### src/rtl/lsq_issue.sv
// lsq_issue: load/store queue issue stage.
// Buffers dispatched load/store operations in program order in a circular
// buffer and presents the head entry to the data cache through a
// ready/accept handshake. In-flight cache requests are capped at MAX_OUT by
// counting issues against completion pulses.
//
// Ports:
//   clk, reset (async, active-low)
//   dispatch_valid/opcode/address/data/tag -> enqueue request, dispatch_ready back
//   flush           squash all queued, not-yet-issued entries
//   ls_ready/opcode/address/data/tag        -> head entry offered to the cache
//   cache_ready     cache accepts the head entry this cycle
//   cache_done      one-cycle completion pulse
//   count           occupied entries
//   outstanding     issued-but-not-completed requests
//   err             sticky: completion seen with nothing outstanding
module lsq_issue #(
  parameter int DEPTH   = 8,
  parameter int MAX_OUT = 2
) (
  input  logic                    clk,
  input  logic                    reset,
  input  logic                    dispatch_valid,
  input  logic                    dispatch_opcode,
  input  logic [31:0]             dispatch_address,
  input  logic [31:0]             dispatch_data,
  input  logic [5:0]              dispatch_tag,
  output logic                    dispatch_ready,
  input  logic                    flush,
  output logic                    ls_ready,
  output logic                    ls_opcode,
  output logic [31:0]             ls_address,
  output logic [31:0]             ls_data,
  output logic [5:0]              ls_tag,
  input  logic                    cache_ready,
  input  logic                    cache_done,
  output logic [$clog2(DEPTH):0]  count,
  output logic [3:0]              outstanding,
  output logic                    err
);

  localparam int AW = $clog2(DEPTH);
  localparam int CW = AW + 1;

  logic        mem_op   [DEPTH];
  logic [31:0] mem_addr [DEPTH];
  logic [31:0] mem_data [DEPTH];
  logic [5:0]  mem_tag  [DEPTH];

  logic [AW-1:0] wr_ptr;
  logic [AW-1:0] rd_ptr;
  logic          push;
  logic          issue;

  // No push-through-pop: a full queue refuses dispatch even on an issue cycle.
  assign dispatch_ready = (count < CW'(DEPTH));
  assign ls_ready       = (count != '0) && (outstanding < 4'(MAX_OUT)) && !flush;
  assign push           = dispatch_valid && dispatch_ready && !flush;
  assign issue          = ls_ready && cache_ready;

  assign ls_opcode  = mem_op[rd_ptr];
  assign ls_address = mem_addr[rd_ptr];
  assign ls_data    = mem_data[rd_ptr];
  assign ls_tag     = mem_tag[rd_ptr];

  // Storage is cleared on reset so the payload outputs read zero after reset.
  always_ff @(posedge clk or negedge reset) begin
    if (!reset) begin
      for (int unsigned i = 0; i < DEPTH; i++) begin
        mem_op[i]   <= 1'b0;
        mem_addr[i] <= '0;
        mem_data[i] <= '0;
        mem_tag[i]  <= '0;
      end
    end else if (push) begin
      mem_op[wr_ptr]   <= dispatch_opcode;
      mem_addr[wr_ptr] <= dispatch_address;
      mem_data[wr_ptr] <= dispatch_data;
      mem_tag[wr_ptr]  <= dispatch_tag;
    end
  end

  // Pointers wrap naturally since DEPTH is a power of two.
  always_ff @(posedge clk or negedge reset) begin
    if (!reset) begin
      wr_ptr <= '0;
      rd_ptr <= '0;
      count  <= '0;
    end else if (flush) begin
      rd_ptr <= wr_ptr;
      count  <= '0;
    end else begin
      if (push)  wr_ptr <= wr_ptr + 1'b1;
      if (issue) rd_ptr <= rd_ptr + 1'b1;
      case ({push, issue})
        2'b10:   count <= count + 1'b1;
        2'b01:   count <= count - 1'b1;
        default: ;
      endcase
    end
  end

  // Flush does not touch outstanding: requests already issued still complete.
  always_ff @(posedge clk or negedge reset) begin
    if (!reset) begin
      outstanding <= '0;
      err         <= 1'b0;
    end else begin
      if (issue && !cache_done)
        outstanding <= outstanding + 4'd1;
      else if (!issue && cache_done && (outstanding != '0))
        outstanding <= outstanding - 4'd1;
      if (cache_done && (outstanding == '0))
        err <= 1'b1;
    end
  end

endmodule
### config.mk
export PLATFORM = asap7
export DESIGN_NAME = lsq_issue
export DESIGN_NICKNAME = d
export VERILOG_FILES = /design/src/rtl/lsq_issue.sv
export SDC_FILE = /design/constraint.sdc
export NUM_CORES = 1
export LEC_CHECK = 0
export BUFFER_PORTS_ARGS = -buffer_cell BUFx4_ASAP7_75t_R
export CORE_ASPECT_RATIO = 1.2
export CORE_MARGIN = 3
export CORE_UTILIZATION = 45
export CORNER = BC
export CTS_BUF_LIST = BUFx2_ASAP7_75t_R BUFx4_ASAP7_75t_R BUFx8_ASAP7_75t_R
export CTS_CLUSTER_SIZE = 10
export DETAILED_ROUTE_END_ITERATION = 16
export HOLD_SLACK_MARGIN = 5.0
export RECOVER_POWER = 25
export SKIP_LAST_GASP = 1
export SLEW_MARGIN = 20
export SYNTH_ARGS = -nofsm -noshare
export SYNTH_HDL_FRONTEND = slang
export SYNTH_SLANG_ARGS = --single-unit
### constraint.sdc
# times in ps, capacitances in fF
create_clock -name clk -period 300 [get_ports clk]
set_input_delay 30 -clock clk [delete_from_list [all_inputs] [get_ports clk]]
set_output_delay 30 -clock clk [all_outputs]
set_load 10 [all_outputs]
==> results of run 1 <==
[timing repair]
action	4_1_cts	5_1_grt
setup buffers	35	16
gates resized for setup	227	123
hold buffers	189	0
cloned	33	27
hold endpoints to repair	638	0
pin swaps	51	69
setup endpoints to repair	71	71
[worst reg2reg max path, delay by kind of cell (launching register included)]
kind | cells | stage delay, ps
buffers and inverters | 2 | 60
AND/OR/NAND/NOR | 3 | 107
flip-flops | 1 | 62
AO/OA/AOI/OAI | 1 | 13
[cell type report]
class | count | area [um2]
timing repair inverter | 1 | 0.0875
inverter | 235 | 10.5
tap | 313 | 9.13
multi-input combinational | 1991 | 188
fill | 4952 | 417
clock buffer | 99 | 15.2
sequential | 583 | 221
tie | 583 | 25.5
timing repair buffer | 577 | 70.9
clock inverter | 5 | 0.379
[cell families (layout without fill, tap and decap cells)]
kind of cell / Yosys count / count (layout) / share of synthesized area, %
flops: 583 / 583 / 50.7
compound gates: 1012 / 1012 / 22.6
buf+inv: 472 / 917 / 6.51
fa+ha+maj: 1 / 1 / 0.0468
xor+xnor: 4 / 4 / 0.147
simple gates: 974 / 974 / 20.0
other cells: 1 / 583 / 0.0100
[report_power, final]
| group | leakage, uW | internal (uW) | switching (uW) |
|---|---|---|---|
| clock | 0.0130 | 1270 | 1050 |
| combinational | 0.193 | 5030 | 4450 |
| sequential | 0.0689 | 5210 | 1280 |
[cell usage in the layout (no fill, tap or decap), types with 12 or more instances in the layout]
master       instances
DFFASRHQNx1        583
OA211x2            216
NAND2x1            202
BUFx16f             12
BUFx2              224
NAND2x2             16
NOR2x1             571
TIEHIx1            583
OAI21x1             72
AO21x1             644
OR2x2               75
INVx1              231
OR3x1               72
BUFx4               97
BUFx8               81
BUFx6f             117
BUFx3               71
BUFx12f             61
OA21x2              73
[per-stage QoR]
stage | std cells | setup WS (ps) | power, uW | hold slack, ps | setup TNS (ps)
after CTS | 4348 | -23.1 | 17900 | 5.04 | -843
final | 4387 | -21.7 | 18300 | 12.2 | -895
after global placement | 3988 | 30.1 | 14600 | 36.9 | 0
after global routing | 4387 | -29.8 | 18800 | 7.10 | -1508
after detailed placement | 3988 | 28.7 | 14700 | 38.2 | 0
after floorplan | 3629 | 7.24 | 13200 | 13.1 | 0
[registers in the layout, summed over array words and instances (netlist names)]
| register | cells |
|---|---|
| rd_ptr | 3 |
| mem_data | 256 |
| outstanding | 4 |
| mem_op | 8 |
| count | 4 |
| mem_addr | 256 |
| wr_ptr | 3 |
| mem_tag | 48 |
| err | 1 |
[per-layer routing]
metal | routed length (um) | share of wire [%] | track usage, % | up-vias
M6 | 0 | 0 | 0 | 0
M1 | - | - | - | 11500
M7 | 0 | 0 | 0 | -
M5 | 259 | 2.2 | 1.77 | 0
M4 | 1340 | 11 | 2.35 | 208
M2 | 4330 | 37 | 22.8 | 18600
M3 | 5790 | 49 | 19.8 | 2241
[final timing paths]
path / start / endpoint / depth (start not counted)
max in group asynchronous: reset / mem_addr[105] / 4
hold / removal: dispatch_data[19] / mem_data[19] / 4
setup / recovery: rd_ptr[0] / ls_address[19] / 10
min in group asynchronous: reset / mem_data[181] / 4
setup reg to reg: count[3] / mem_addr[194] / 6
hold reg to reg: err / err / 2
==> impl_metrics.env, run 1 <==
export IMPL_status="finished, violations left"
export IMPL_violations="setup timing"
export IMPL_routed_via_count=32600
export IMPL_drv_slew=0
export IMPL_grt_total_usage_pct=9.60
export IMPL_fp_dieH_um=40.1
export IMPL_synth_top_area_share_pct=50.7
export IMPL_ys_types=31
export IMPL_clk_latency_ps=70
export IMPL_cp_top_family="buffers and inverters"
export IMPL_crit_fanout=7
export IMPL_hold_viol=0
export IMPL_p_per_area_nw_per_um2=33800
export IMPL_critPathArrivalTime_ps=292
export IMPL_yosysSeqAreaShare_pct=50.7
export IMPL_reg2reg_slack_ps=43
export IMPL_ir_worst_vdd_v=0.00763
export IMPL_worstPathCellList="BUFx3 > BUFx12f > BUFx12f > BUFx12f > BUFx12f > NAND2x1 > OA211x2 > OR3x1 > OA21x2 > BUFx4"
export IMPL_routed_via_density=7.43
export IMPL_firstDrtPassIters=4
export IMPL_crit_type="flop to output pin"
export IMPL_tightest_slew_ps=245
export IMPL_num_antenna_cells=0
export IMPL_first_iter_violations=807
export IMPL_synth_cells=3047
export IMPL_maxCapViolCount=0
export IMPL_synth_flop_cell="DFFASRHQNx1"
export IMPL_setup_slack_ps=-21.7
export IMPL_io_pins=159
export IMPL_die_w_um=34.4
export IMPL_required_ps=270
export IMPL_clk_pin_slew_ps=12
export IMPL_setup_violations=64
export IMPL_hpwl_mm=6.53
export IMPL_drive_above_1_share_pct=26.7
export IMPL_start_util_pct=45.6
export IMPL_dpl_cell_area_um2=484
export IMPL_cts_num_sinks=583
export IMPL_slew_headroom_pct=23.3
export IMPL_syn_area_per_cell_um2=0.143
export IMPL_gp_congestion=0.554
export IMPL_grt_first_pass_wirelength_mm=17.0
export IMPL_ys_top_cells_by_area="DFFASRHQNx1, AO21x1, NOR2x1"
export IMPL_ys_top_cells_by_count="AO21x1, DFFASRHQNx1, NOR2x1"
export IMPL_drt_total_wl_mm=11.7
export IMPL_numCtsBuffers=71
export IMPL_io_buffers=158
export IMPL_ys_seq_elements=583
export IMPL_yosysWarnings=1
export IMPL_area_growth_pct=23.9
export IMPL_grt_max_degree=72
export IMPL_fin_crit_ps=322
export IMPL_dieArea_um2=1380
export IMPL_yosysTopAreaCell="DFFASRHQNx1"
export IMPL_num_rows=125
export IMPL_final_area_um2=540
export IMPL_p_leak_uw=0.275
export IMPL_htreeDepth=3
export IMPL_endpoint_kind="output pin"
export IMPL_yosysMostFrequentCell="AO21x1"
export IMPL_async_flop_share_pct=100
export IMPL_layout_nets=4121
export IMPL_wl_per_cell_um=2.67
export IMPL_crit_top_cell="BUFx12f"
export IMPL_fin_util_pct=56.5
export IMPL_cpMaxStageDelayCell="DFFASRHQNx1"
export IMPL_fin_crit_sh_pct=107
export IMPL_final_setup_skew_ps=4.93
export IMPL_fmax_mhz=3110
export IMPL_netlist_area_um2=436
export IMPL_drc=0
export IMPL_cts_root_buf="BUFx8"
export IMPL_critical_path_max_stage_delay_ps=43
export IMPL_critPathLaunchType="flop"
export IMPL_tritoncts="built"
export IMPL_cts_buffer_depth=3
export IMPL_crit_buf_inv=6
export IMPL_hold_path_class="input pin to flop"
export IMPL_core_area_um2=957
export IMPL_ant_nets=0
export IMPL_grt_ovfl_total=0
export IMPL_rsz0062_at_grt="true"
export IMPL_first_global_vias=28800
No activity file was read; power rests on OpenSTA's default activity.
==> inputs of run 2 (changes only) <==
--- a/config.mk
+++ b/config.mk
@@ -14,6 +14,7 @@
 export CTS_CLUSTER_SIZE = 10
 export DETAILED_ROUTE_END_ITERATION = 16
 export HOLD_SLACK_MARGIN = 5.0
+export PLACE_DENSITY = 0.66
 export RECOVER_POWER = 25
 export SKIP_LAST_GASP = 1
 export SLEW_MARGIN = 20
==> constraint.sdc (replaced) <==
# times in ps, capacitances in fF
create_clock -name clk -period 260 [get_ports clk]
set_input_delay 26 -clock clk [delete_from_list [all_inputs] [get_ports clk]]
set_output_delay 26 -clock clk [all_outputs]
set_load 10 [all_outputs]
==> run 2 against run 1 <==
The flow still finishes with violations (setup timing). Via count down 1.2%. Sequential power up 15%. Final cell count up 2.4%. Largest cell class unchanged. Largest power group unchanged.
==> impl_metrics.env, run 2 (synthesized netlist as in run 1, its figures left out) <==
export IMPL_grt_max_degree=72
export IMPL_p_seq_share_pct=35.8
export IMPL_grt_total_usage_pct=9.11
export IMPL_slew_headroom_pct=49.5
export IMPL_rsz0062_at_grt="true"
export IMPL_gp_congestion=0.560
export IMPL_crit_fanout=12
export IMPL_status="finished, violations left"
export IMPL_p_sw_uw=7660
export IMPL_p_clk_share_pct=12.8
export IMPL_endpoint_kind="output pin"
export IMPL_ant_nets=0
export IMPL_cts_num_sinks=583
export IMPL_cpMaxStageDelayCell="DFFASRHQNx1"
export IMPL_final_cells=4493
export IMPL_critPathArrivalTime_ps=277
export IMPL_hold_path_class="input pin to flop"
export IMPL_hpwl_mm=6.58
export IMPL_crit_path_start="rd_ptr[0]"
export IMPL_area_growth_pct=24.2
export IMPL_power_frac_comb_pct=51.4
export IMPL_tritoncts="built"
export IMPL_io_buffers=158
export IMPL_min_to="mem_data[219]"
export IMPL_fmax_mhz=3300
export IMPL_crit_type="flop to output pin"
export IMPL_layout_nets=4232
export IMPL_htreeDepth=3
export IMPL_worstHoldStart="dispatch_data[27]"
export IMPL_critical_path_max_stage_delay_ps=45
export IMPL_final_setup_skew_ps=4.54
export IMPL_ir_worst_vdd_v=0.00926
export IMPL_tightest_slew_ps=161
export IMPL_drc=0
export IMPL_grt_first_pass_wirelength_mm=16.2
export IMPL_routed_via_count=32200
export IMPL_routed_via_density=7.16
export IMPL_drv_slew=0
export IMPL_final_area_um2=541
export IMPL_dpl_cell_area_um2=488
export IMPL_cp_top_family="buffers and inverters"
export IMPL_violations="setup timing"
export IMPL_crit_buf_inv=4
export IMPL_io_pins=159
export IMPL_drive_above_1_share_pct=28.2
export IMPL_firstDrtPassIters=4
export IMPL_grt_ovfl_total=0
export IMPL_crit_top_cell="BUFx6f"
export IMPL_drt_total_wl_mm=10.8
export IMPL_p_leak_uw=0.271
export IMPL_p_per_area_nw_per_um2=38400
export IMPL_whs_ps=12.3
export IMPL_nFillCells=5140
export IMPL_num_antenna_cells=0
export IMPL_timing_rr_end="mem_data[151]"
export IMPL_setup_violations=71
export IMPL_core_area_um2=957
export IMPL_fp_dieH_um=40.1
export IMPL_clk_pin_slew_ps=12
export IMPL_setup_slack_ps=-43.4
export IMPL_num_rows=125
export IMPL_fin_crit_ps=303
export IMPL_die_w_um=34.4
export IMPL_critPathLaunchType="flop"
export IMPL_cts_root_buf="BUFx8"
export IMPL_clk_latency_ps=69
export IMPL_netSwitchingFraction_pct=36.8
export IMPL_start_util_pct=45.6
export IMPL_power_uw=20800
export IMPL_reg2reg_slack_ps=16
export IMPL_place_inst=4020
export IMPL_layout_common_cells="AO21x1, DFFASRHQNx1, TIEHIx1"
export IMPL_wl_per_cell_um=2.40
export IMPL_hold_viol=0
export IMPL_hold_depth=4
export IMPL_reg_top3="mem_addr (256), mem_data (256), mem_tag (48)"
export IMPL_reg2regPathDepth=6
export IMPL_first_iter_violations=697
export IMPL_fin_crit_sh_pct=117
export IMPL_numCtsBuffers=70
export IMPL_dieArea_um2=1380
export IMPL_maxCapViolCount=0
export IMPL_worstPathCellList="BUFx6f > INVx8 > BUFx6f > OA211x2 > OR3x1 > OA21x2 > BUFx4"
export IMPL_required_ps=234
export IMPL_layout_commonest_cell="AO21x1"
export IMPL_reg2reg_from="wr_ptr[0]"
export IMPL_intPower_uw=13100
export IMPL_cts_buffer_depth=3
export IMPL_first_global_vias=28600
==> run 2: cell types whose count changed in the layout (fill, tap and decap cells not counted), moves of 15 or more <==
cell / delta
BUFx2: +104
NAND2x1: +15
BUFx3: +16
BUFx4f: +19
BUFx12f: -25
NAND2x2: -15
==> run 2: power groups by stage <==
stage / sequential [uW] / clock, uW / combinational [uW]
2_1_floorplan: 7350 / 0 / 7890
3_3_place_gp: 7500 / 0 / 9400
3_5_place_dp: 7500 / 0 / 9450
4_1_cts: 7440 / 2670 / 10500
5_1_grt: 7540 / 2780 / 11100
6_report: 7450 / 2660 / 10700
==> run 2: worst register-to-register path, stage delays in order (launching register included) <==
cell and delay (ps):
DFFASRHQNx1 55, INVx1 32, AND5x2 51, BUFx24 33, NOR2x1 36, AO21x1 17
BUFx2 13
==> run 2: per-layer routing <==
| layer | part of all wire [%] | global-route usage, % | up-vias | wire length, um |
|---|---|---|---|---|
| M7 | 0 | 0 | - | 0 |
| M6 | 0 | 0 | 0 | 0 |
| M4 | 12 | 2.26 | 170 | 1270 |
| M1 | - | - | 11700 | - |
| M3 | 49 | 18.5 | 1938 | 5260 |
| M5 | 2.1 | 1.57 | 0 | 228 |
| M2 | 37 | 22.1 | 18400 | 4040 |
==> run 2: final cells by class <==
class,count,area [um2],area share (%)
sequential,583,221,40.8
multi-input combinational,1991,187,34.5
timing repair buffer,690,73.3,13.5
tie,583,25.5,4.71
clock buffer,95,15.1,2.79
inverter,235,10.5,1.93
tap,313,9.13,1.69
clock inverter,3,0.233,0.0431
==> run 2: through the flow <==
| step | util (%) | TNS [ps] | setup slack [ps] |
|---|---|---|---|
| floorplan | - | -18.0 | -10.8 |
| global placement | 51.0 | 0 | 20.5 |
| detailed placement | 51.0 | 0 | 20.4 |
| CTS | 56.1 | -2863 | -43.9 |
| global route | 56.6 | -3394 | -53.0 |
| finish | 56.6 | -2619 | -43.4 |
==> run 2: worst max path at each step <==
stage / end / slack (ps) / cells after the start
global placement: ls_address[17] / 21 / 7
detailed placement: ls_address[0] / 20 / 6
global route: ls_data[25] / -53 / 8
floorplan: count[1] / -11 / 8
finish: ls_data[20] / -43 / 7
CTS: ls_tag[5] / -44 / 7
==> run 2: repair_timing <==
item,in CTS,in global routing
pin swaps,63,15
setup endpoints to repair,72,72
gates cloned,23,8
setup buffers,19,26
hold buffers,296,0
hold endpoints to repair,684,0
gates resized for setup,236,31
==> inputs of run 3 (changes only) <==
--- a/config.mk
+++ b/config.mk
@@ -8,13 +8,12 @@
 export BUFFER_PORTS_ARGS = -buffer_cell BUFx4_ASAP7_75t_R
 export CORE_ASPECT_RATIO = 1.2
 export CORE_MARGIN = 3
-export CORE_UTILIZATION = 45
+export CORE_UTILIZATION = 35
 export CORNER = BC
 export CTS_BUF_LIST = BUFx2_ASAP7_75t_R BUFx4_ASAP7_75t_R BUFx8_ASAP7_75t_R
 export CTS_CLUSTER_SIZE = 10
 export DETAILED_ROUTE_END_ITERATION = 16
 export HOLD_SLACK_MARGIN = 5.0
-export PLACE_DENSITY = 0.66
 export RECOVER_POWER = 25
 export SKIP_LAST_GASP = 1
 export SLEW_MARGIN = 20
==> run 3 against run 2 <==
The flow still finishes with violations (setup timing). Maximum frequency shrank 4.6%. Combinational power is essentially flat. Total power grew 2.3%. Setup slack lost 15 ps. Hold slack gained 4.2 ps. First-iteration DRC count grew 2.9%. Routed wire length grew 7.5%. Sequential cell count is the same. Clock power grew 4%. Non-clock buffer count grew 2. Clock skew shrank 0.41 ps. Critical path type unchanged. Die area grew 24%.
==> impl_metrics.env, run 3 (synthesized netlist as in run 1, its figures left out) <==
export IMPL_grt_ovfl_total=0
export IMPL_worstPathCellList="BUFx6f > BUFx24 > OA211x2 > OR3x1 > OA21x2 > BUFx6f"
export IMPL_layout_nets=4237
export IMPL_hold_viol=0
export IMPL_top_layer="M5"
export IMPL_fp_dieH_um=44.7
export IMPL_routed_via_count=32200
export IMPL_grt_first_pass_wirelength_mm=16.8
export IMPL_hold_path_class="input pin to flop"
export IMPL_violations="setup timing"
export IMPL_grt_total_usage_pct=7.71
export IMPL_wl_per_cell_um=2.55
export IMPL_numCtsBuffers=73
export IMPL_p_leak_uw=0.277
export IMPL_required_ps=234
export IMPL_die_w_um=38.2
export IMPL_layout_common_cells="AO21x1, DFFASRHQNx1, TIEHIx1"
export IMPL_drc=0
export IMPL_setup_violations=71
export IMPL_area_growth_pct=25.7
export IMPL_hpwl_mm=6.71
export IMPL_critPathArrivalTime_ps=292
export IMPL_fmax_mhz=3140
export IMPL_reg_top3="mem_addr (256), mem_data (256), mem_tag (48)"
export IMPL_cpMaxStageDelayCell="DFFASRHQNx1"
export IMPL_num_rows=142
export IMPL_fin_tns_setup_ps=-3130
export IMPL_crit_type="flop to output pin"
export IMPL_critical_path_max_stage_delay_ps=48
export IMPL_cts_num_sinks=583
export IMPL_grt_max_degree=72
export IMPL_slew_headroom_pct=29.4
export IMPL_start_util_pct=35.3
export IMPL_wl_m2_mm=4.52
export IMPL_gp_congestion=0.551
export IMPL_io_pins=159
export IMPL_m3_length_mm=5.61
export IMPL_layout_commonest_cell="AO21x1"
export IMPL_drt_total_wl_mm=11.6
export IMPL_fin_util_pct=44.4
export IMPL_place_ws_ps=6.86
export IMPL_setup_slack_ps=-58.0
export IMPL_drv_slew=0
export IMPL_clk_latency_ps=72
export IMPL_whs_ps=16.5
export IMPL_final_setup_skew_ps=4.13
export IMPL_route_m4_wl_mm=1.21
export IMPL_core_area_um2=1230
export IMPL_tritoncts="built"
export IMPL_drive_above_1_share_pct=28.7
export IMPL_tightest_slew_ps=226
export IMPL_clk_pin_slew_ps=12
export IMPL_io_buffers=158
export IMPL_routed_via_density=7.07
export IMPL_crit_fanout=38
export IMPL_first_global_vias=28700
export IMPL_num_antenna_cells=0
export IMPL_endpoint_kind="output pin"
export IMPL_p_per_area_nw_per_um2=38800
export IMPL_fin_crit_sh_pct=122
export IMPL_ir_worst_vdd_v=0.0160
export IMPL_firstDrtPassIters=4
export IMPL_ant_nets=0
export IMPL_htreeDepth=3
export IMPL_crit_top_cell="BUFx6f"
export IMPL_cts_buffer_depth=3
export IMPL_rsz0062_at_grt="true"
export IMPL_maxCapViolCount=0
export IMPL_dieArea_um2=1710
export IMPL_critPathLaunchType="flop"
export IMPL_fin_crit_ps=318
export IMPL_power_uw=21300
export IMPL_status="finished, violations left"
export IMPL_first_iter_violations=717
export IMPL_cts_root_buf="BUFx8"
## run 3: cell types whose count changed in the layout (fill, tap and decap cells not counted), moves of 4 or more
cell     previous run  this run
BUFx12f            36        40
BUFx16f             3         8
BUFx2             328       339
BUFx3              87        81
BUFx4f             28        10
BUFx8              80        86
INVx2               1         8
INVx4               1         5
NAND2x1           217       207
NAND2x2             1        11
## run 3: metrics by stage
stage,cells,cell area (um2)
detailed placement,4049,488
floorplan,3629,461
CTS,4503,539
finish,4555,548
global placement,4049,488
global route,4555,548
## run 3: repair_timing
| item | 4_1_cts | 5_1_grt |
|---|---|---|
| gates cloned | 25 | 22 |
| setup buffers | 13 | 34 |
| pin swaps | 66 | 39 |
| endpoints found under the hold margin | 830 | 0 |
| setup endpoints to repair | 72 | 71 |
| gates resized for setup | 202 | 104 |
| hold buffers | 301 | 0 |
## run 3: final cells by class
class | count | area (um2)
clock buffers | 103 | 15.8
clock inverters | 12 | 0.860
fillers | 6243 | 686
inverters | 235 | 10.5
multi-input cells | 1991 | 187
flip-flops and latches | 583 | 221
well taps | 356 | 10.4
tie cells | 583 | 25.5
repair buffers | 692 | 76.4
## run 3: worst max-delay path: cells and delay by family (launching register included)
kind	cells	cell delay, ps
AO/OA/AOI/OAI	2	62
flip-flops	1	48
AND/OR/NAND/NOR	1	21
buffers and inverters	3	61
## run 3: report_power, final
group	leakage (uW)	internal, uW	switching, uW	total [uW]
Clock	0.0139	1530	1250	2770
Sequential	0.0689	6010	1450	7450
Combinational	0.195	5910	5130	11000
Total	0.277	13400	7820	21300
## run 3: routing by layer
layer	GRT usage, %	vias up
M7	0	-
M6	0	0
M5	1.61	0
M4	2.17	195
M3	15.3	1764
M2	18.4	18500
M1	-	11700
## run 3: worst paths after layout
check	startpoint	endpoint	slack, ps	cells past startpoint
max	rd_ptr[0]	ls_address[7]	-58	6
min	dispatch_address[14]	mem_addr[14]	16	5
max reg2reg	wr_ptr[0]	mem_data[129]	18	6
min reg2reg	err	err	49	2
max in group asynchronous	reset	mem_addr[152]	85	6
min in group asynchronous	reset	mem_addr[91]	46	5
